--- src/rtl/fetch_unit_pkg.sv ---
// Shared types and constants for the instruction-fetch stage.
package fetch_unit_pkg;

  typedef logic [31:0] word_t;

  typedef enum logic [1:0] {
    RUN    = 2'd0,
    DRAIN  = 2'd1,
    HALTED = 2'd2
  } fetch_state_t;

  localparam int unsigned PC_STEP = 4;

  // Branch targets are always word aligned; low address bits from the resolver are dropped.
  function automatic word_t align_word(input word_t a);
    return {a[31:2], 2'b00};
  endfunction

endpackage

--- src/rtl/fetch_unit_if.sv ---
// Fetch-stage bus: icache handshake, hazard/redirect controls and IF/ID outputs.
interface fetch_unit_if;
  import fetch_unit_pkg::*;

  logic  ihit;
  word_t iload;
  logic  iREN;
  word_t iaddr;
  logic  stall;
  logic  redirect;
  word_t redirect_pc;
  logic  halt;
  word_t instr_o;
  word_t npc_o;
  word_t curr_pc_o;
  logic  fetch_valid;
  logic  flush_o;

  modport fetch (
    input  ihit, iload, stall, redirect, redirect_pc, halt,
    output iREN, iaddr, instr_o, npc_o, curr_pc_o, fetch_valid, flush_o
  );

  modport icache (
    output ihit, iload,
    input  iREN, iaddr
  );

  modport hazard (
    output stall, redirect, redirect_pc, halt,
    input  instr_o, npc_o, curr_pc_o, fetch_valid, flush_o
  );

endinterface

--- src/rtl/fetch_unit.sv ---
// Instruction fetch: owns the PC, reads the icache, and absorbs redirects,
// including one that lands while a miss is still outstanding.
//
//   state  | meaning
//   RUN    | normal fetch, instruction delivered on ihit
//   DRAIN  | redirect seen mid-miss; finish old read, discard it, then jump
//   HALTED | fetch stopped until reset
module fetch_unit #(
  parameter fetch_unit_pkg::word_t PC_INIT = 32'h0000_0000,
  parameter int unsigned           PC_STEP = fetch_unit_pkg::PC_STEP
) (
  input  logic                CLK,
  input  logic                nRST,
  fetch_unit_if.fetch         fif
);
  import fetch_unit_pkg::*;

  fetch_state_t r_state, w_state_n;
  word_t        r_pc, r_pending;
  word_t        w_pc_n, w_pending_n;
  word_t        w_redir_tgt;
  word_t        w_step;

  assign w_step      = word_t'(PC_STEP);
  assign w_redir_tgt = align_word(fif.redirect_pc);

  always_ff @(posedge CLK or negedge nRST) begin
    if (!nRST) begin
      r_state   <= RUN;
      r_pc      <= PC_INIT;
      r_pending <= '0;
    end else begin
      r_state   <= w_state_n;
      r_pc      <= w_pc_n;
      r_pending <= w_pending_n;
    end
  end

  always_comb begin
    w_state_n   = r_state;
    w_pc_n      = r_pc;
    w_pending_n = r_pending;
    case (r_state)
      RUN: begin
        if (fif.halt) begin
          w_state_n = HALTED;
        end else if (fif.redirect) begin
          if (fif.ihit) begin
            w_pc_n = w_redir_tgt;
          end else begin
            // Keep iaddr on the missing line; jump once the cache answers.
            w_pending_n = w_redir_tgt;
            w_state_n   = DRAIN;
          end
        end else if (fif.ihit && !fif.stall) begin
          w_pc_n = r_pc + w_step;
        end
      end
      DRAIN: begin
        if (fif.halt) begin
          w_state_n = HALTED;
        end else begin
          if (fif.redirect) begin
            w_pending_n = w_redir_tgt;
          end
          if (fif.ihit) begin
            w_pc_n    = fif.redirect ? w_redir_tgt : r_pending;
            w_state_n = RUN;
          end
        end
      end
      HALTED: begin
        w_state_n = HALTED;
      end
      default: begin
        w_state_n = RUN;
      end
    endcase
  end

  assign fif.iaddr     = r_pc;
  assign fif.curr_pc_o = r_pc;
  assign fif.npc_o     = r_pc + w_step;
  assign fif.instr_o   = fif.iload;
  assign fif.iREN      = (r_state != HALTED);

  // Gated by nRST so nothing reaches IF/ID while reset is held.
  assign fif.flush_o     = nRST & fif.redirect & (r_state != HALTED);
  assign fif.fetch_valid = nRST & (r_state == RUN) & fif.ihit & ~fif.stall
                         & ~fif.redirect & ~fif.halt;

endmodule
--- src/flat_wrapper.sv ---
// flat-port wrapper written by rule: the top's interface ports become plain ports
module fetch_unit_flat import fetch_unit_pkg::*;
#(
  parameter fetch_unit_pkg::word_t PC_INIT = 32'h0000_0000,
  parameter int unsigned           PC_STEP = fetch_unit_pkg::PC_STEP
)
  (CLK, nRST, fif_ihit, fif_iload, fif_stall, fif_redirect, fif_redirect_pc, fif_halt, fif_iREN, fif_iaddr, fif_instr_o, fif_npc_o, fif_curr_pc_o, fif_fetch_valid, fif_flush_o);
  fetch_unit_if fif_i ();
  input  logic CLK;
  input  logic nRST;
  input wire logic [$bits(fif_i.ihit)-1:0] fif_ihit;
  input wire logic [$bits(fif_i.iload)-1:0] fif_iload;
  input wire logic [$bits(fif_i.stall)-1:0] fif_stall;
  input wire logic [$bits(fif_i.redirect)-1:0] fif_redirect;
  input wire logic [$bits(fif_i.redirect_pc)-1:0] fif_redirect_pc;
  input wire logic [$bits(fif_i.halt)-1:0] fif_halt;
  output wire logic [$bits(fif_i.iREN)-1:0] fif_iREN;
  output wire logic [$bits(fif_i.iaddr)-1:0] fif_iaddr;
  output wire logic [$bits(fif_i.instr_o)-1:0] fif_instr_o;
  output wire logic [$bits(fif_i.npc_o)-1:0] fif_npc_o;
  output wire logic [$bits(fif_i.curr_pc_o)-1:0] fif_curr_pc_o;
  output wire logic [$bits(fif_i.fetch_valid)-1:0] fif_fetch_valid;
  output wire logic [$bits(fif_i.flush_o)-1:0] fif_flush_o;
  assign fif_i.ihit = fif_ihit;
  assign fif_i.iload = fif_iload;
  assign fif_i.stall = fif_stall;
  assign fif_i.redirect = fif_redirect;
  assign fif_i.redirect_pc = fif_redirect_pc;
  assign fif_i.halt = fif_halt;
  assign fif_iREN = fif_i.iREN;
  assign fif_iaddr = fif_i.iaddr;
  assign fif_instr_o = fif_i.instr_o;
  assign fif_npc_o = fif_i.npc_o;
  assign fif_curr_pc_o = fif_i.curr_pc_o;
  assign fif_fetch_valid = fif_i.fetch_valid;
  assign fif_flush_o = fif_i.flush_o;
  fetch_unit #(.PC_INIT(PC_INIT), .PC_STEP(PC_STEP)) u_core (.CLK(CLK), .nRST(nRST), .fif(fif_i));
endmodule
--- config.mk ---
export PLATFORM = asap7
export DESIGN_NAME = fetch_unit_flat
export DESIGN_NICKNAME = d
export VERILOG_FILES = /design/src/rtl/fetch_unit_pkg.sv /design/src/rtl/fetch_unit_if.sv /design/src/rtl/fetch_unit.sv /design/src/flat_wrapper.sv
export SDC_FILE = /design/constraint.sdc
export NUM_CORES = 1
export LEC_CHECK = 0
export BUFFER_PORTS_ARGS = -buffer_cell BUFx2_ASAP7_75t_R
export CORE_UTILIZATION = 30
export CORNER = TC
export CTS_CLUSTER_SIZE = 24
export DETAILED_ROUTE_END_ITERATION = 6
export GPL_TIMING_DRIVEN = 1
export PLACE_DENSITY = 0.59
export SYNTH_ARGS = -nofsm -noshare
export SYNTH_HDL_FRONTEND = slang
export SYNTH_SLANG_ARGS = --single-unit
--- constraint.sdc ---
# times in ps, capacitances in fF
create_clock -name CLK -period 820 [get_ports CLK]
set_clock_uncertainty 5 [all_clocks]
set_input_delay 123 -clock CLK [delete_from_list [all_inputs] [get_ports CLK]]
set_output_delay 123 -clock CLK [all_outputs]
set_load 2 [all_outputs]
--- asap7_excerpts/config.mk ---
# From asap7/config.mk (excerpt)
# The design's config.mk overrides what is set with ?=.
export DONT_USE_CELLS          = *x1p*_ASAP7* *xp*_ASAP7*
export DONT_USE_CELLS          += SDF* ICG*
export IO_PLACER_H             ?= M4
export IO_PLACER_V             ?= M5
export MIN_ROUTING_LAYER       ?= M2
export MIN_CLK_ROUTING_LAYER   ?= M4
export MAX_ROUTING_LAYER       ?= M7
--- asap7_excerpts/tech.lef ---
# From asap7/lef/asap7_tech_1x_201209.lef (excerpt)
LAYER M1
  TYPE ROUTING ;
  DIRECTION VERTICAL ;
  PITCH 0.036 ;
  WIDTH 0.018 ;
END M1
LAYER M2
  TYPE ROUTING ;
  DIRECTION HORIZONTAL ;
  WIDTH 0.018 ;
  PITCH 0.045 0.036 ;
END M2
LAYER M3
  TYPE ROUTING ;
  DIRECTION VERTICAL ;
  PITCH 0.036 ;
  WIDTH 0.018 ;
END M3
LAYER M4
  TYPE ROUTING ;
  DIRECTION HORIZONTAL ;
  PITCH 0.048 ;
  WIDTH 0.024 ;
END M4
LAYER M5
  TYPE ROUTING ;
  DIRECTION VERTICAL ;
  PITCH 0.048 ;
  WIDTH 0.024 ;
END M5
LAYER M6
  TYPE ROUTING ;
  DIRECTION HORIZONTAL ;
  PITCH 0.064 ;
  WIDTH 0.032 ;
END M6
LAYER M7
  TYPE ROUTING ;
  DIRECTION VERTICAL ;
  PITCH 0.064 ;
  WIDTH 0.032 ;
  TYPE ROUTING ;
  DIRECTION VERTICAL ;
END M7
# From asap7/lef/asap7sc7p5t_28_R_1x_220121a.lef (excerpt)
SITE asap7sc7p5t
  CLASS CORE ;
  SIZE 0.054 BY 0.270 ;
END asap7sc7p5t
--- asap7_excerpts/setRC.tcl ---
# From asap7/setRC.tcl (excerpt)
# kohm/um and fF/um, for estimates until the routed wires are extracted.
set_layer_rc -layer M2 -resistance 4.62311E-02 -capacitance 1.84542E-01
set_layer_rc -layer M3 -resistance 3.63251E-02 -capacitance 1.53955E-01
set_layer_rc -layer M4 -resistance 2.03083E-02 -capacitance 1.89434E-01
set_layer_rc -layer M5 -resistance 1.93005E-02 -capacitance 1.71593E-01
set_layer_rc -layer M6 -resistance 1.18619E-02 -capacitance 1.76146E-01
set_layer_rc -layer M7 -resistance 1.25311E-02 -capacitance 1.47030E-01
set_wire_rc -signal -resistance 3.23151E-02 -capacitance 1.73323E-01
set_wire_rc -clock -resistance 5.13971E-02 -capacitance 1.44549E-01
--- asap7_excerpts/cells.lib ---
/* Excerpt of the cell library that the flow read, with its values unchanged. It holds, for a
   selection of cell families, the type with the most instances after synthesis of the first run. It
   also covers part of the worst setup path after synthesis of the first run. Delay tables are given
   for some arcs of that path, cut to the rows and columns near its slews and loads. Of an arc's
   conditions, only those that set its delay on the path are kept. Further tables are examples, with
   their first few index points only. Units and nominal conditions, the same in each file, are given
   once. Other cells, attributes and tables are omitted. */
/* asap7/lib/NLDM/asap7sc7p5t_AO_RVT_TT_nldm_211120.lib.gz */
library (asap7sc7p5t_AO_RVT_TT_nldm_211120) {
  delay_model : table_lookup;
  capacitive_load_unit (1,ff);
  leakage_power_unit : "1pW";
  time_unit : "1ps";
  voltage_unit : "1V";
  nom_temperature : 25;
  nom_voltage : 0.7;
  operating_conditions (PVT_0P7V_25C) {
    process : 1;
    temperature : 25;
    voltage : 0.7;
  }
  cell (AO21x1_ASAP7_75t_R) {
    area : 0.08748;
    leakage_power () {
      value : 121.333;
    }
    pin (Y) {
      direction : output;
      function : "(A1 * A2) + (B)";
    }
    pin (A1) {
      direction : input;
      capacitance : 0.556025;
    }
    pin (A2) {
      direction : input;
      capacitance : 0.57002;
    }
    pin (B) {
      direction : input;
      capacitance : 0.570737;
    }
  }
}
/* asap7/lib/NLDM/asap7sc7p5t_INVBUF_RVT_TT_nldm_220122.lib.gz */
library (asap7sc7p5t_INVBUF_RVT_TT_nldm_211120) {
  lu_table_template (delay_template_7x7_x1) {
    variable_1 : input_net_transition;
    variable_2 : total_output_net_capacitance;
  }
  cell (BUFx2_ASAP7_75t_R) {
    area : 0.0729;
    leakage_power () {
      value : 136.426;
    }
    pin (Y) {
      direction : output;
      function : "A";
    }
    pin (A) {
      direction : input;
      capacitance : 0.534279;
    }
  }
  cell (BUFx6f_ASAP7_75t_R) {
    area : 0.1458;
    pin (Y) {
      direction : output;
      function : "A";
      timing () {
        related_pin : "A";
        timing_sense : positive_unate;
        timing_type : combinational;
        cell_fall (delay_template_7x7_x1) {
          index_1 ("20, 40, 80");
          index_2 ("2.88, 5.76, 11.52, 23.04");
          values ( \
            "21.2604, 23.4789, 27.2467, 33.9522", \
            "27.2737, 29.6023, 33.501, 40.2615", \
            "35.5785, 38.1133, 42.1747, 49.1103" \
          );
        }
      }
    }
    pin (A) {
      direction : input;
      capacitance : 1.20287;
    }
  }
  cell (INVx1_ASAP7_75t_R) {
    area : 0.04374;
    leakage_power () {
      value : 51.1588;
    }
    pin (Y) {
      direction : output;
      function : "!A";
    }
    pin (A) {
      direction : input;
      capacitance : 0.619928;
    }
  }
}
/* asap7/lib/NLDM/asap7sc7p5t_SEQ_RVT_TT_nldm_220123.lib */
library (asap7sc7p5t_SEQ_RVT_TT_nldm_220123) {
  lu_table_template (delay_template_7x7) {
    variable_1 : input_net_transition;
    variable_2 : total_output_net_capacitance;
  }
  power_lut_template (passive_power_template_7x1) {
    variable_1 : input_transition_time;
  }
  cell (DFFASRHQNx1_ASAP7_75t_R) {
    area : 0.37908;
    leakage_power () {
      value : 288.555;
    }
    pin (QN) {
      direction : output;
      function : "IQN";
      timing () {
        related_pin : "CLK";
        timing_sense : non_unate;
        timing_type : rising_edge;
        cell_fall (delay_template_7x7) {
          index_1 ("5, 10, 20");
          index_2 ("2.88, 5.76");
          values ( \
            "67.2161, 80.6453", \
            "68.9454, 82.3745", \
            "72.3062, 85.7377" \
          );
        }
      }
    }
    pin (CLK) {
      direction : input;
      capacitance : 0.462899;
      internal_power () {
        when : "(!D * !RESETN * !SETN * !QN)";
        rise_power (passive_power_template_7x1) {
          index_1 ("5, 10, 20");
          values ( \
            "0.267014, 0.264108, 0.259228" \
          );
        }
      }
    }
    pin (D) {
      direction : input;
      capacitance : 0.561679;
    }
    pin (RESETN) {
      direction : input;
      capacitance : 0.73979;
    }
    pin (SETN) {
      direction : input;
      capacitance : 1.07945;
    }
    ff (IQN,IQNN) {
      clear : "!SETN";
      clocked_on : "CLK";
      next_state : "!D";
      preset : "!RESETN";
    }
  }
}
/* asap7/lib/NLDM/asap7sc7p5t_SIMPLE_RVT_TT_nldm_211120.lib.gz */
library (asap7sc7p5t_SIMPLE_RVT_TT_nldm_211120) {
  lu_table_template (delay_template_7x7_x1) {
    variable_1 : input_net_transition;
    variable_2 : total_output_net_capacitance;
  }
  cell (NOR2x1_ASAP7_75t_R) {
    area : 0.08748;
    leakage_power () {
      value : 82.0628;
    }
    pin (Y) {
      direction : output;
      function : "(!A * !B)";
    }
    pin (A) {
      direction : input;
      capacitance : 1.00136;
    }
    pin (B) {
      direction : input;
      capacitance : 1.01718;
    }
  }
  cell (OR3x1_ASAP7_75t_R) {
    area : 0.08748;
    pin (Y) {
      direction : output;
      function : "(A) + (B) + (C)";
      timing () {
        related_pin : "C";
        timing_sense : positive_unate;
        timing_type : combinational;
        cell_fall (delay_template_7x7_x1) {
          index_1 ("10, 20");
          index_2 ("0.72, 1.44, 2.88");
          values ( \
            "29.074, 32.6708, 38.621", \
            "31.1625, 34.7543, 40.6799" \
          );
        }
      }
    }
    pin (A) {
      direction : input;
      capacitance : 0.591509;
    }
    pin (B) {
      direction : input;
      capacitance : 0.553062;
    }
    pin (C) {
      direction : input;
      capacitance : 0.553348;
    }
  }
  cell (OR4x1_ASAP7_75t_R) {
    area : 0.10206;
    pin (Y) {
      direction : output;
      function : "(A) + (B) + (C) + (D)";
      timing () {
        related_pin : "A";
        timing_sense : positive_unate;
        timing_type : combinational;
        cell_fall (delay_template_7x7_x1) {
          index_1 ("10, 20");
          index_2 ("0.72, 1.44, 2.88");
          values ( \
            "32.5444, 36.6141, 43.2247", \
            "34.8746, 38.9533, 45.5377" \
          );
        }
      }
    }
    pin (A) {
      direction : input;
      capacitance : 0.596175;
    }
    pin (B) {
      direction : input;
      capacitance : 0.551855;
    }
    pin (C) {
      direction : input;
      capacitance : 0.547777;
    }
    pin (D) {
      direction : input;
      capacitance : 0.567232;
    }
  }
  cell (OR5x1_ASAP7_75t_R) {
    area : 0.11664;
    pin (Y) {
      direction : output;
      function : "(A) + (B) + (C) + (D) + (E)";
      timing () {
        related_pin : "A";
        timing_sense : positive_unate;
        timing_type : combinational;
        cell_fall (delay_template_7x7_x1) {
          index_1 ("5, 10, 20");
          index_2 ("0.72, 1.44");
          values ( \
            "36.8071, 41.353", \
            "37.5952, 42.1319", \
            "39.6662, 44.2094" \
          );
        }
      }
    }
    pin (A) {
      direction : input;
      capacitance : 0.516661;
    }
    pin (B) {
      direction : input;
      capacitance : 0.469667;
    }
    pin (C) {
      direction : input;
      capacitance : 0.468006;
    }
    pin (D) {
      direction : input;
      capacitance : 0.468636;
    }
    pin (E) {
      direction : input;
      capacitance : 0.505944;
    }
  }
  cell (XNOR2x2_ASAP7_75t_R) {
    area : 0.16038;
    pin (Y) {
      direction : output;
      function : "(A * B) + (!A * !B)";
      timing () {
        related_pin : "B";
        timing_sense : negative_unate;
        timing_type : combinational;
        when : "!A";
        cell_rise (delay_template_7x7_x1) {
          index_1 ("20, 40");
          index_2 ("1.44, 2.88");
          values ( \
            "32.7222, 36.0274", \
            "37.669, 40.9712" \
          );
        }
      }
    }
    pin (A) {
      direction : input;
      capacitance : 0.972655;
    }
    pin (B) {
      direction : input;
      capacitance : 0.940348;
    }
  }
}
== After elaboration in Yosys (flattened, before gate mapping) ==
Cells that the tools add are included.
Widths: inputs -> output; s select.

* Flip-flop bits (word level): 66
* Bits of input ports: 70
* Word-level logic and storage cells: 53

* $add $sub $neg: 1
* Equal/unequal tests: 13
* Muxes and demuxes: 19
* Bitwise gates (word level): 10
* Reduce and logical (&&, ||, !) cells: 7

{| class="wikitable"
|+ Operators with widths
! operator !! count
|-
| $mux 32 || 11
|-
| $pmux 32 s2 || 2
|-
| $add 32x3->32 const B || 1
|-
| $ne 2x2->1 const B || 6
|-
| $ne 3x3->1 const B || 4
|-
| $mux 2 || 5
|-
| $and 1x1->1 || 7
|-
| $pmux 2 s3 || 1
|-
| $reduce_and 6->1 || 1
|-
| $reduce_and 5->1 || 1
|-
| $ne 3x2->1 const B || 1
|-
| $not 1->1 || 3
|-
| $reduce_and 3->1 || 1
|-
| $eq 2x1->1 const B || 1
|-
| $eq 2x2->1 const B || 1
|-
| $logic_not 2->1 || 1
|-
| $reduce_bool 2->1 || 1
|-
| $logic_and 1x1->1 || 1
|-
| $logic_not 1->1 || 1
|}

== Longest topological paths before layout ==
Gate-level depths: netlist of the first run.

* Word-level depth: 6
* Gate-level depth with buffers: 8
* Mapped depth without buffers: 5

== Least setup slack after synthesis of the first run ==
OpenSTA, ideal clock, no wires.

* Path type: reg-to-output
* Start: reg u_core.r_pc[2] (netlist: u_core.fif.curr_pc_o[2])
* End: out fif_npc_o[24]
* Arrival: 298.4 ps
* Required time: 692.0 ps
* Slack: 393.6 ps
* Stages on the path, launching flop included: 8
* Buffers on the path: 3
* Cells stage by stage: DFFASRHQNx1 BUFx6f OR5x1 BUFx6f OR4x1 BUFx6f OR3x1 XNOR2x2

* Longest elaborated chain between the ends: 1

{| class="wikitable"
|+ RTL lines
! item !! RTL line !! source
|-
| start, declared || fetch_unit.sv:19 || <nowiki>word_t r_pc, r_pending;</nowiki>
|-
| start signal, assigned || fetch_unit.sv:34 || <nowiki>r_pc <= w_pc_n;</nowiki>
|-
| $add 32x3->32 || fetch_unit.sv:83 || <nowiki>assign fif.npc_o = r_pc + w_step;</nowiki>
|-
| end, declared || flat_wrapper.sv:20 || <nowiki>output wire logic [$bits(fif_i.npc_o)-1:0] fif_npc_o;</nowiki>
|}

Every way passes these cells.

== Worst setup path after layout of the first run ==
* Start: reg u_core.r_pc[2] (netlist: u_core.fif.curr_pc_o[2])
* End: out fif_npc_o[29]

Same word-level chain as after synthesis.

== Use of the excerpt's cells after synthesis of the first run ==
{| class="wikitable"
|+ Cells by type
! library cell !! count !! area of all instances (um^2)
|-
| BUFx2 || 90 || 6.561
|-
| DFFASRHQNx1 || 66 || 25.019
|-
| INVx1 || 62 || 2.712
|-
| AO21x1 || 54 || 4.724
|-
| NOR2x1 || 46 || 4.024
|-
| XNOR2x2 || 21 || 3.368
|-
| OR3x1 || 19 || 1.662
|-
| OR4x1 || 16 || 1.633
|-
| BUFx6f || 4 || 0.583
|-
| OR5x1 || 3 || 0.350
|-
| types not in the excerpt (23) || 148 || 16.650
|-
| all cells || 529 || 67.287
|}

== Worst setup path after synthesis of the first run, arc by arc ==
OpenSTA, ideal clock, no wires.

* Path type: reg-to-output
* Clock arrival at the launching flip-flop: 0.0 ps

{| class="wikitable"
|+ Arcs
! library cell !! timing arc !! edges !! slew at the input (ps) !! load capacitance (fF) !! cell delay (ps) !! output arrival (ps)
|-
| DFFASRHQNx1 || CLK->QN || rise->fall || 0.0 || 3.20 || 67.0 || 67.0
|-
| BUFx6f || A->Y || fall->fall || 40.2 || 4.86 || 28.9 || 95.9
|-
| OR5x1 || A->Y || fall->fall || 11.4 || 1.20 || 40.9 || 136.8
|-
| BUFx6f || A->Y || fall->fall || 20.2 || 6.92 || 24.3 || 161.1
|-
| OR4x1 || A->Y || fall->fall || 12.7 || 1.75 || 38.7 || 199.8
|-
| BUFx6f || A->Y || fall->fall || 21.2 || 8.57 || 25.7 || 225.5
|-
| OR3x1 || C->Y || fall->fall || 14.6 || 2.48 || 37.9 || 263.4
|-
| XNOR2x2 || B->Y || fall->rise || 24.1 || 2.00 || 35.0 || 298.4
|}

* Arrival: 298.4 ps
* Required time: 692.0 ps
* Slack: 393.6 ps

==> flow_summary.json, run 1 <==
{
  "place_congestion": 0.527,
  "grt_usage": 0.0705,
  "cp_cell_sequence": "OR5x1 -> OR4x1 -> OR3x1 -> XNOR2x2 -> BUFx2",
  "htree_num_levels": 3,
  "power_density_nw_per_um2": 2420,
  "postCtsSetupRepairBufs": 0,
  "cp.arrival_ps": 440,
  "portBuffers": 134,
  "avgSynthCellArea_sq_um": 0.127,
  "max_freq_mhz": 1760,
  "crit_path_end_kind": "primary output",
  "fin_cells": 763,
  "synthesis.instances": 529,
  "post-route-period-util": 0.692,
  "cts_root_buffer": "BUFx4",
  "crit_path_top_delay_cell": "DFFASRHQNx1",
  "clkSlewWorstSetupHoldPaths_ps": 23,
  "cts_buffers": 9,
  "clk_latency_ps": 64,
  "totalWireLength_um": 1690,
  "wl_m3_um": 744,
  "synth_top_area_frac": 0.372,
  "numPlacedInstances": 747,
  "cts_resized": 0,
  "cap_violations": 0,
  "worstHoldPathType": "reg -> reg",
  "period_minus_slack_ps": 568,
  "cp-start-kind": "register",
  "start_util": 0.304,
  "drive_above_1_share": 0.368,
  "grt_pass1_wl_um": 2520,
  "wl_m2_um": 656,
  "path_max_fanout": 11,
  "overflow": 0,
  "syn2layout_area_growth_pct": 16.2,
  "critPathTopFamily": "simple AND/OR/NAND/NOR gates",
  "ys_seq_area_frac": 0.372,
  "finalHoldViolations": 0,
  "synth_ff_type": "DFFASRHQNx1",
  "grt_setup_unrepaired": "false",
  "grt_max_degree": 63,
  "yosysTopAreaCell": "DFFASRHQNx1",
  "clock_path_buffers": 2,
  "cts_hold_buffers": 0,
  "setup_violations": 0,
  "ys_warn_count": 1,
  "max_slew.worst_pin.slew_ps": 224,
  "first_global_vias": 4745,
  "syn-cell-area_sq_um": 67.3,
  "numClockSinks": 66,
  "ant_nets": 0,
  "core-area_sq_um": 221,
  "die_w_um": 17.0,
  "critPathMaxStageDelay_ps": 90,
  "required_ps": 692,
  "vias_per_cell": 6.84,
  "fp-row-count": 55,
  "ys_seq_elements": 66,
  "synthArstFlopShare": 1.00,
  "ioPinCount": 201,
  "dr.pass1.iters": 4,
  "netlist_top_cells_area": "DFFASRHQNx1, BUFx2, AO21x1, NOR2x1, XNOR2x2",
  "slew_headroom": 0.299,
  "ir_drop_v": 0.000733,
  "dieArea_sq_um": 288,
  "status": "finished, final reports clean",
  "slew_viol_final": 0,
  "drt_iter0_markers": 132,
  "path_buf_inv": 1,
  "finalSetupTns_ps": 0,
  "vias": 5220,
  "nets": 718,
  "worstSetupPathType": "reg -> out",
  "antenna_cells": 0,
  "wire_per_inst_um": 2.21,
  "drc": 0,
  "p_leak_nw": 63.4,
  "wl_m4_um": 178,
  "die_h_um": 17.0,
  "dp_hpwl_um": 1200,
  "synth_cell_type_count": 33,
  "cts_tree": "done"
}
[stage by stage]
stage	cell area [sq um]	utilization	hold slack, ps	setup slack, ps	power (mW)
after floorplan	70.1	-	50.6	394	0.107
after global placement	76.2	0.344	53.7	324	0.114
after detailed placement	76.2	0.344	53.6	323	0.114
after CTS	78.2	0.353	52.8	249	0.191
after global routing	78.2	0.353	54.2	237	0.196
final	78.2	0.353	53.1	252	0.189
[layout make-up]
| class | instances | area, sq um |
|---|---|---|
| clock buffers | 14 | 1.78 |
| tie cells | 66 | 2.89 |
| repair buffers | 139 | 10.2 |
| clock inverters | 2 | 0.175 |
| multi-input cells | 304 | 32.2 |
| well taps | 110 | 3.21 |
| inverters | 62 | 2.71 |
| fillers | 1139 | 143 |
| flip-flops and latches | 66 | 25.0 |
[metal layers]
metal / share of wire / vias up / GRT usage
M7: 0 / - / 0
M6: 0 / 0 / 0.000440
M5: 0.065 / 4 / 0.0335
M4: 0.11 / 153 / 0.0250
M3: 0.44 / 315 / 0.127
M2: 0.39 / 2853 / 0.163
M1: - / 1895 / -
[placed cells by master (no fill, tap or decap)]
cell type,count
XOR2x2,1
AO222x2,3
AO32x1,3
NOR2x1,46
OA211x2,8
OAI21x1,11
OAI22x1,4
OA22x2,3
NAND2x1,13
OA21x2,18
AO22x2,2
DFFASRHQNx1,66
AOI22x1,9
AO221x1,12
TIEHIx1,66
BUFx8,1
AOI221x1,1
OR5x1,3
OR4x1,16
AOI21x1,5
OR4x2,1
BUFx2,135
INVx1,62
AND5x1,1
OR3x1,19
BUFx10,3
AO21x1,54
XNOR2x2,21
BUFx3,5
INVx4,2
AND3x1,14
BUFx4,9
AO22x1,5
OR2x2,8
AND2x2,20
NOR3x1,3
[cell families (layout without fill, tap and decap cells)]
| logic type | count (synthesis) | after routing | share of synthesized area |
|---|---|---|---|
| AO/OA/AOI/OAI | 138 | 138 | 0.230 |
| buffers and inverters | 158 | 217 | 0.149 |
| AND/OR/NAND/NOR | 144 | 144 | 0.196 |
| XOR/XNOR | 22 | 22 | 0.0524 |
| other | 1 | 66 | 0.000650 |
| flip-flops | 66 | 66 | 0.372 |
[report_power, final]
group          switching, mW  total (mW)  internal, mW
Combinational         0.0183      0.0322        0.0138
Clock                 0.0363      0.0776        0.0413
Sequential           0.00227      0.0792        0.0769
[cells in the mapped netlist, drive strengths merged, types with 3 or more instances]
master,count
BUF,96
DFFASRHQN,66
INV,62
AO21,54
NOR2,46
XNOR2,21
AND2,20
OR3,19
OA21,18
OR4,17
AND3,14
NAND2,13
AO221,12
OAI21,11
AOI22,9
OA211,8
OR2,8
AO22,7
AOI21,5
OAI22,4
AO222,3
AO32,3
NOR3,3
OA22,3
OR5,3
[sequential cells by signal (all words and copies together) (netlist names)]
signal	flops
u_core.r_pending	32
u_core.fif.curr_pc_o	32
u_core.r_state	2
[path summary, 6_finish.rpt]
kind,slack [ps],to,from,cells after the start
worst max register to register,431,u_core.fif.curr_pc_o[14]$_DFFE_PN0P_,u_core.r_state[1]$_DFFE_PN0P_,5
worst max-delay path,252,fif_npc_o[29],u_core.fif.curr_pc_o[2]$_DFFE_PN0P_,5
max in group asynchronous,621,u_core.r_pending[15]$_DFFE_PN0P_,nRST,3
min in group asynchronous,73,u_core.r_pending[27]$_DFFE_PN0P_,nRST,2
worst min-delay path,53,u_core.fif.curr_pc_o[1]$_DFFE_PN0P_,u_core.r_pending[1]$_DFFE_PN0P_,1
worst min register to register,53,u_core.fif.curr_pc_o[1]$_DFFE_PN0P_,u_core.r_pending[1]$_DFFE_PN0P_,1
(Power assumes the default switching activity.)
==> run 2, diff against run 1 <==
==> constraint.sdc (replaced) <==
# times in ps, capacitances in fF
create_clock -name CLK -period 530 [get_ports CLK]
set_clock_uncertainty 5 [all_clocks]
set_input_delay 79.5 -clock CLK [delete_from_list [all_inputs] [get_ports CLK]]
set_output_delay 79.5 -clock CLK [all_outputs]
set_load 2 [all_outputs]
==> run 2 against run 1 <==
  * Total power is 49% higher
  * Cell area hardly changed
  * Hold slack worse by 22 ps
  * First-iteration DRC count is 3.0% lower
  * Clock-buffer cell count is 1 higher
  * Non-clock buffer count is 1 higher
  * Sequential power is 55% higher
  * Register-to-register slack worse by 280 ps
  * Global-route usage is 0.070 points higher
  * Final cell count is 0.13% higher
  * Setup slack worse by 230 ps
  * Clock power is 40% higher
  * Largest cell class unchanged
==> flow_summary.json, run 2 (same netlist as run 1, synthesis figures left out) <==
{
  "status": "finished, final reports clean",
  "final_cell_mix": "BUFx2, DFFASRHQNx1, TIEHIx1, INVx1, AO21x1",
  "wl_m2_um": 666,
  "first_global_vias": 4836,
  "ir_drop_v": 0.00104,
  "finalHoldViolations": 0,
  "die_h_um": 17.0,
  "clk_latency_ps": 64,
  "nets": 719,
  "ant_nets": 0,
  "cts_tree": "done",
  "antenna_cells": 0,
  "final_common_cell": "BUFx2",
  "setup_violations": 0,
  "worstSetupPathType": "reg -> out",
  "min_path_cells": 2,
  "drt_iter0_markers": 128,
  "htree_num_levels": 3,
  "wire_per_inst_um": 2.23,
  "cap_violations": 0,
  "overflow": 0,
  "syn2layout_area_growth_pct": 16.2,
  "grt_pass1_wl_um": 2540,
  "cp.arrival_ps": 424,
  "multi_input_area_sq_um": 32.2,
  "dr.pass1.iters": 4,
  "wl_m4_um": 184,
  "p_leak_nw": 63.6,
  "numClockSinks": 66,
  "grt_usage": 0.0712,
  "max_slew.worst_pin.slew_ps": 161,
  "grt_setup_unrepaired": "false",
  "drc": 0,
  "path_max_fanout": 11,
  "crit_path_end_kind": "primary output",
  "ff_latch_area_sq_um": 25.0,
  "clkSlewWorstSetupHoldPaths_ps": 22,
  "drive_above_1_share": 0.370,
  "required_ps": 446,
  "r2r_cells": 6,
  "ioPinCount": 201,
  "period_minus_slack_ps": 508,
  "place_congestion": 0.528,
  "cts_resized": 0,
  "dp_hpwl_um": 1240,
  "final_core_util": 0.353,
  "core-area_sq_um": 221,
  "fp-row-count": 55,
  "slew_headroom": 0.498,
  "vias_per_cell": 6.80,
  "start_util": 0.304,
  "clock_path_buffers": 2,
  "die_w_um": 17.0,
  "power_density_nw_per_um2": 3600,
  "vias": 5198,
  "max_freq_mhz": 1970,
  "totalWireLength_um": 1710,
  "grt_max_degree": 67,
  "cts_buffers": 9,
  "cts_hold_buffers": 0,
  "worstHoldPathType": "in -> reg",
  "finalSetupTns_ps": 0,
  "slew_viol_final": 0,
  "n_fill_cell": 1161,
  "portBuffers": 134,
  "post-route-period-util": 0.959,
  "cts_root_buffer": "BUFx4",
  "wl_m3_um": 751,
  "postCtsSetupRepairBufs": 0,
  "cp-start-kind": "register",
  "dieArea_sq_um": 288
}
-- run 2: changes by cell type in the layout (fill, tap and decap cells not counted), sizes merged --
cell  delta
BUF      +2
INV      -1
-- run 2: final cells by class --
class | instances | area share
multi-input cells | 304 | 0.412
flip-flops and latches | 66 | 0.320
repair buffers | 140 | 0.133
well taps | 110 | 0.0410
tie cells | 66 | 0.0369
inverters | 62 | 0.0347
clock buffers | 15 | 0.0216
clock inverters | 1 | 0.000932
-- run 2: worst paths after layout --
kind | slack, ps | endpoint | startpoint
min in group asynchronous | 48 | u_core.fif.curr_pc_o[25]$_DFFE_PN0P_ | nRST
setup / recovery | 22 | fif_npc_o[29] | u_core.fif.curr_pc_o[2]$_DFFE_PN0P_
hold / removal | 31 | u_core.r_pending[4]$_DFFE_PN0P_ | fif_redirect_pc[4]
setup reg to reg | 152 | u_core.fif.curr_pc_o[24]$_DFFE_PN0P_ | u_core.r_state[1]$_DFFE_PN0P_
max in group asynchronous | 440 | u_core.fif.curr_pc_o[2]$_DFFE_PN0P_ | nRST
hold reg to reg | 53 | u_core.fif.curr_pc_o[0]$_DFFE_PN0P_ | u_core.fif.curr_pc_o[0]$_DFFE_PN0P_
-- run 2: routing by layer --
metal  vias up  global-route usage  part of all wire
M1        1897                   -                 -
M2        2837               0.158              0.39
M3         315               0.131              0.44
M4         145              0.0331              0.11
M5           4              0.0296             0.060
M6           0            0.000440                 0
M7           -                   0                 0
-- run 2: power breakdown --
part	leakage [nW]	switching, mW	internal [mW]	total [mW]
Combinational	48.8	0.0285	0.0214	0.0500
Clock	2.14	0.0522	0.0570	0.109
Sequential	12.6	0.00352	0.119	0.123
-- run 2: critical path, stage by stage (launching register included) --
cell and delay, ps:
DFFASRHQNx1 88, OR5x1 85, OR4x2 81, OR3x1 48
XNOR2x2 33, BUFx2 20
-- run 2: through the flow --
| stage | total power [mW] | cell area, sq um | hold slack (ps) | std cells | setup slack [ps] |
|---|---|---|---|---|---|
| 6_report | 0.282 | 78.2 | 30.8 | 764 | 21.5 |
| 5_1_grt | 0.292 | 78.2 | 25.0 | 764 | 6.68 |
| 4_1_cts | 0.285 | 78.2 | 27.9 | 764 | 8.47 |
| 3_5_place_dp | 0.176 | 76.4 | 53.3 | 748 | 79.6 |
| 3_3_place_gp | 0.176 | 76.4 | 52.9 | 748 | 80.7 |
| 2_1_floorplan | 0.165 | 70.1 | 50.6 | 594 | 147 |
==> run 3, diff against run 2 <==
==> constraint.sdc (replaced) <==
# times in ps, capacitances in fF
create_clock -name CLK -period 590 [get_ports CLK]
set_clock_uncertainty 5 [all_clocks]
set_input_delay 88.5 -clock CLK [delete_from_list [all_inputs] [get_ports CLK]]
set_output_delay 88.5 -clock CLK [all_outputs]
set_load 2 [all_outputs]
==> run 3 against run 2 <==
  * Cell area is 0.24% lower
  * Core utilization is 0.086 points lower
  * Global-route usage hardly changed
  * Critical path depth stayed put
  * Critical path type unchanged
==> flow_summary.json, run 3 (same netlist as run 1, synthesis figures left out) <==
{
  "start_util": 0.304,
  "vias": 5185,
  "first_global_vias": 4702,
  "clkSlewWorstSetupHoldPaths_ps": 24,
  "worstSetupPathType": "reg -> out",
  "post-route-period-util": 0.900,
  "clock_path_buffers": 2,
  "place_congestion": 0.531,
  "power_frac_comb": 0.178,
  "period_minus_slack_ps": 531,
  "cp-start-kind": "register",
  "die_h_um": 17.0,
  "finalHoldViolations": 0,
  "vias_per_cell": 6.80,
  "grt_pass1_wl_um": 2530,
  "cts_resized": 0,
  "cap_violations": 0,
  "slew_viol_final": 0,
  "drive_above_1_share": 0.368,
  "cts_tree": "done",
  "max_freq_mhz": 1880,
  "numClockSinks": 66,
  "busiest_layer": "M2",
  "cp_cell_sequence": "OR5x1 -> OR4x1 -> OR3x1 -> XNOR2x2 -> BUFx2",
  "p_leak_nw": 63.2,
  "grt_usage": 0.0712,
  "totalWireLength_um": 1720,
  "postCtsSetupRepairBufs": 0,
  "ioPinCount": 201,
  "dp_hpwl_um": 1220,
  "cp.arrival_ps": 437,
  "dieArea_sq_um": 288,
  "internal_power_mw": 0.170,
  "drt_iter0_markers": 84,
  "cts_hold_buffers": 0,
  "cts_buffers": 9,
  "finalSetupTns_ps": 0,
  "antenna_cells": 0,
  "seqPwrFrac": 0.435,
  "dr.pass1.iters": 4,
  "fp-row-count": 55,
  "nets": 718,
  "clk_latency_ps": 64,
  "overflow": 0,
  "setup_violations": 0,
  "critPathMaxStageDelay_ps": 88,
  "use_m2": 0.155,
  "required_ps": 497,
  "drc": 0,
  "path_max_fanout": 11,
  "ir_drop_v": 0.00104,
  "portBuffers": 134,
  "fin_ws_ps": 59.1,
  "final_cell_mix": "BUFx2, DFFASRHQNx1, TIEHIx1, INVx1, AO21x1",
  "syn2layout_area_growth_pct": 15.9,
  "htree_num_levels": 3,
  "crit_path_end_kind": "primary output",
  "final_common_cell": "BUFx2",
  "power_density_nw_per_um2": 3240,
  "worstHoldPathType": "in -> async",
  "cts_root_buffer": "BUFx4",
  "m4_usage": 0.0301,
  "grt_max_degree": 64,
  "status": "finished, final reports clean",
  "p_switching_mw": 0.0824,
  "gr-usage-m3": 0.134,
  "core-area_sq_um": 221,
  "swShare": 0.326,
  "die_w_um": 17.0,
  "clockPowerShare": 0.387,
  "max_slew.worst_pin.slew_ps": 216,
  "wire_per_inst_um": 2.25,
  "crit_path_top_delay_cell": "DFFASRHQNx1",
  "ant_nets": 0,
  "post-place-ws_ps": 132,
  "slew_headroom": 0.325,
  "grt_setup_unrepaired": "false"
}
## run 3: cell count changes in the layout (fill, tap and decap cells not counted)
cell    before  now
BUFx2      137  134
INVx5        0    2
BUFx6f       2    1
BUFx8        2    1
INVx3        1    2
INVx4        0    1
OR4x1       15   16
OR4x2        2    1
## run 3: metal layers
layer  share of wire  routed length (um)
M4              0.11                 183
M5             0.062                 106
M6                 0                   0
M3              0.45                 780
M2              0.38                 648
M7                 0                   0
## run 3: through the flow
step                      utilization  hold slack (ps)  std cells  power [mW]  area, sq um
after floorplan                     -             50.6        594       0.148         70.1
after global placement          0.345             52.6        747       0.158         76.3
after detailed placement        0.345             52.6        747       0.159         76.3
after CTS                       0.353             10.2        763       0.255         78.0
after global routing            0.353             7.76        763       0.262         78.0
final                           0.353             12.7        763       0.253         78.0
## run 3: power groups by stage
stage               Sequential, mW  Combinational [mW]  Clock, mW
floorplan                    0.113              0.0353          0
global route                 0.110              0.0477      0.104
global placement             0.113              0.0451          0
CTS                          0.110              0.0453     0.0998
detailed placement           0.113              0.0452          0
finish                       0.110              0.0449     0.0979
## run 3: path summary, 6_finish.rpt
path,from,end,slack [ps],cells past startpoint
setup reg to reg,u_core.r_state[1]$_DFFE_PN0P_,u_core.fif.curr_pc_o[23]$_DFFE_PN0P_,186,6
hold / removal,nRST,u_core.r_state[0]$_DFFE_PN0P_,13,1
setup / recovery,u_core.fif.curr_pc_o[2]$_DFFE_PN0P_,fif_npc_o[29],59,5
hold reg to reg,u_core.fif.curr_pc_o[0]$_DFFE_PN0P_,u_core.fif.curr_pc_o[0]$_DFFE_PN0P_,52,1
min in group CLK,fif_redirect_pc[3],u_core.r_pending[3]$_DFFE_PN0P_,38,2
max in group asynchronous,nRST,u_core.fif.curr_pc_o[22]$_DFFE_PN0P_,446,2
## run 3: final cells by class
class | count | area, sq um
Multi-Input combinational cell | 304 | 32.2
Tie cell | 66 | 2.89
Tap cell | 110 | 3.21
Clock buffer | 11 | 1.30
Timing Repair Buffer | 139 | 10.3
Sequential cell | 66 | 25.0
Clock inverter | 5 | 0.437
Fill cell | 1157 | 143
Inverter | 62 | 2.71
## run 3: worst max-delay path, delay by kind of cell, from the launching register on
kind | cells | cell delay, ps
simple gates | 3 | 226
xor+xnor | 1 | 33
flops | 1 | 88
buf+inv | 1 | 20
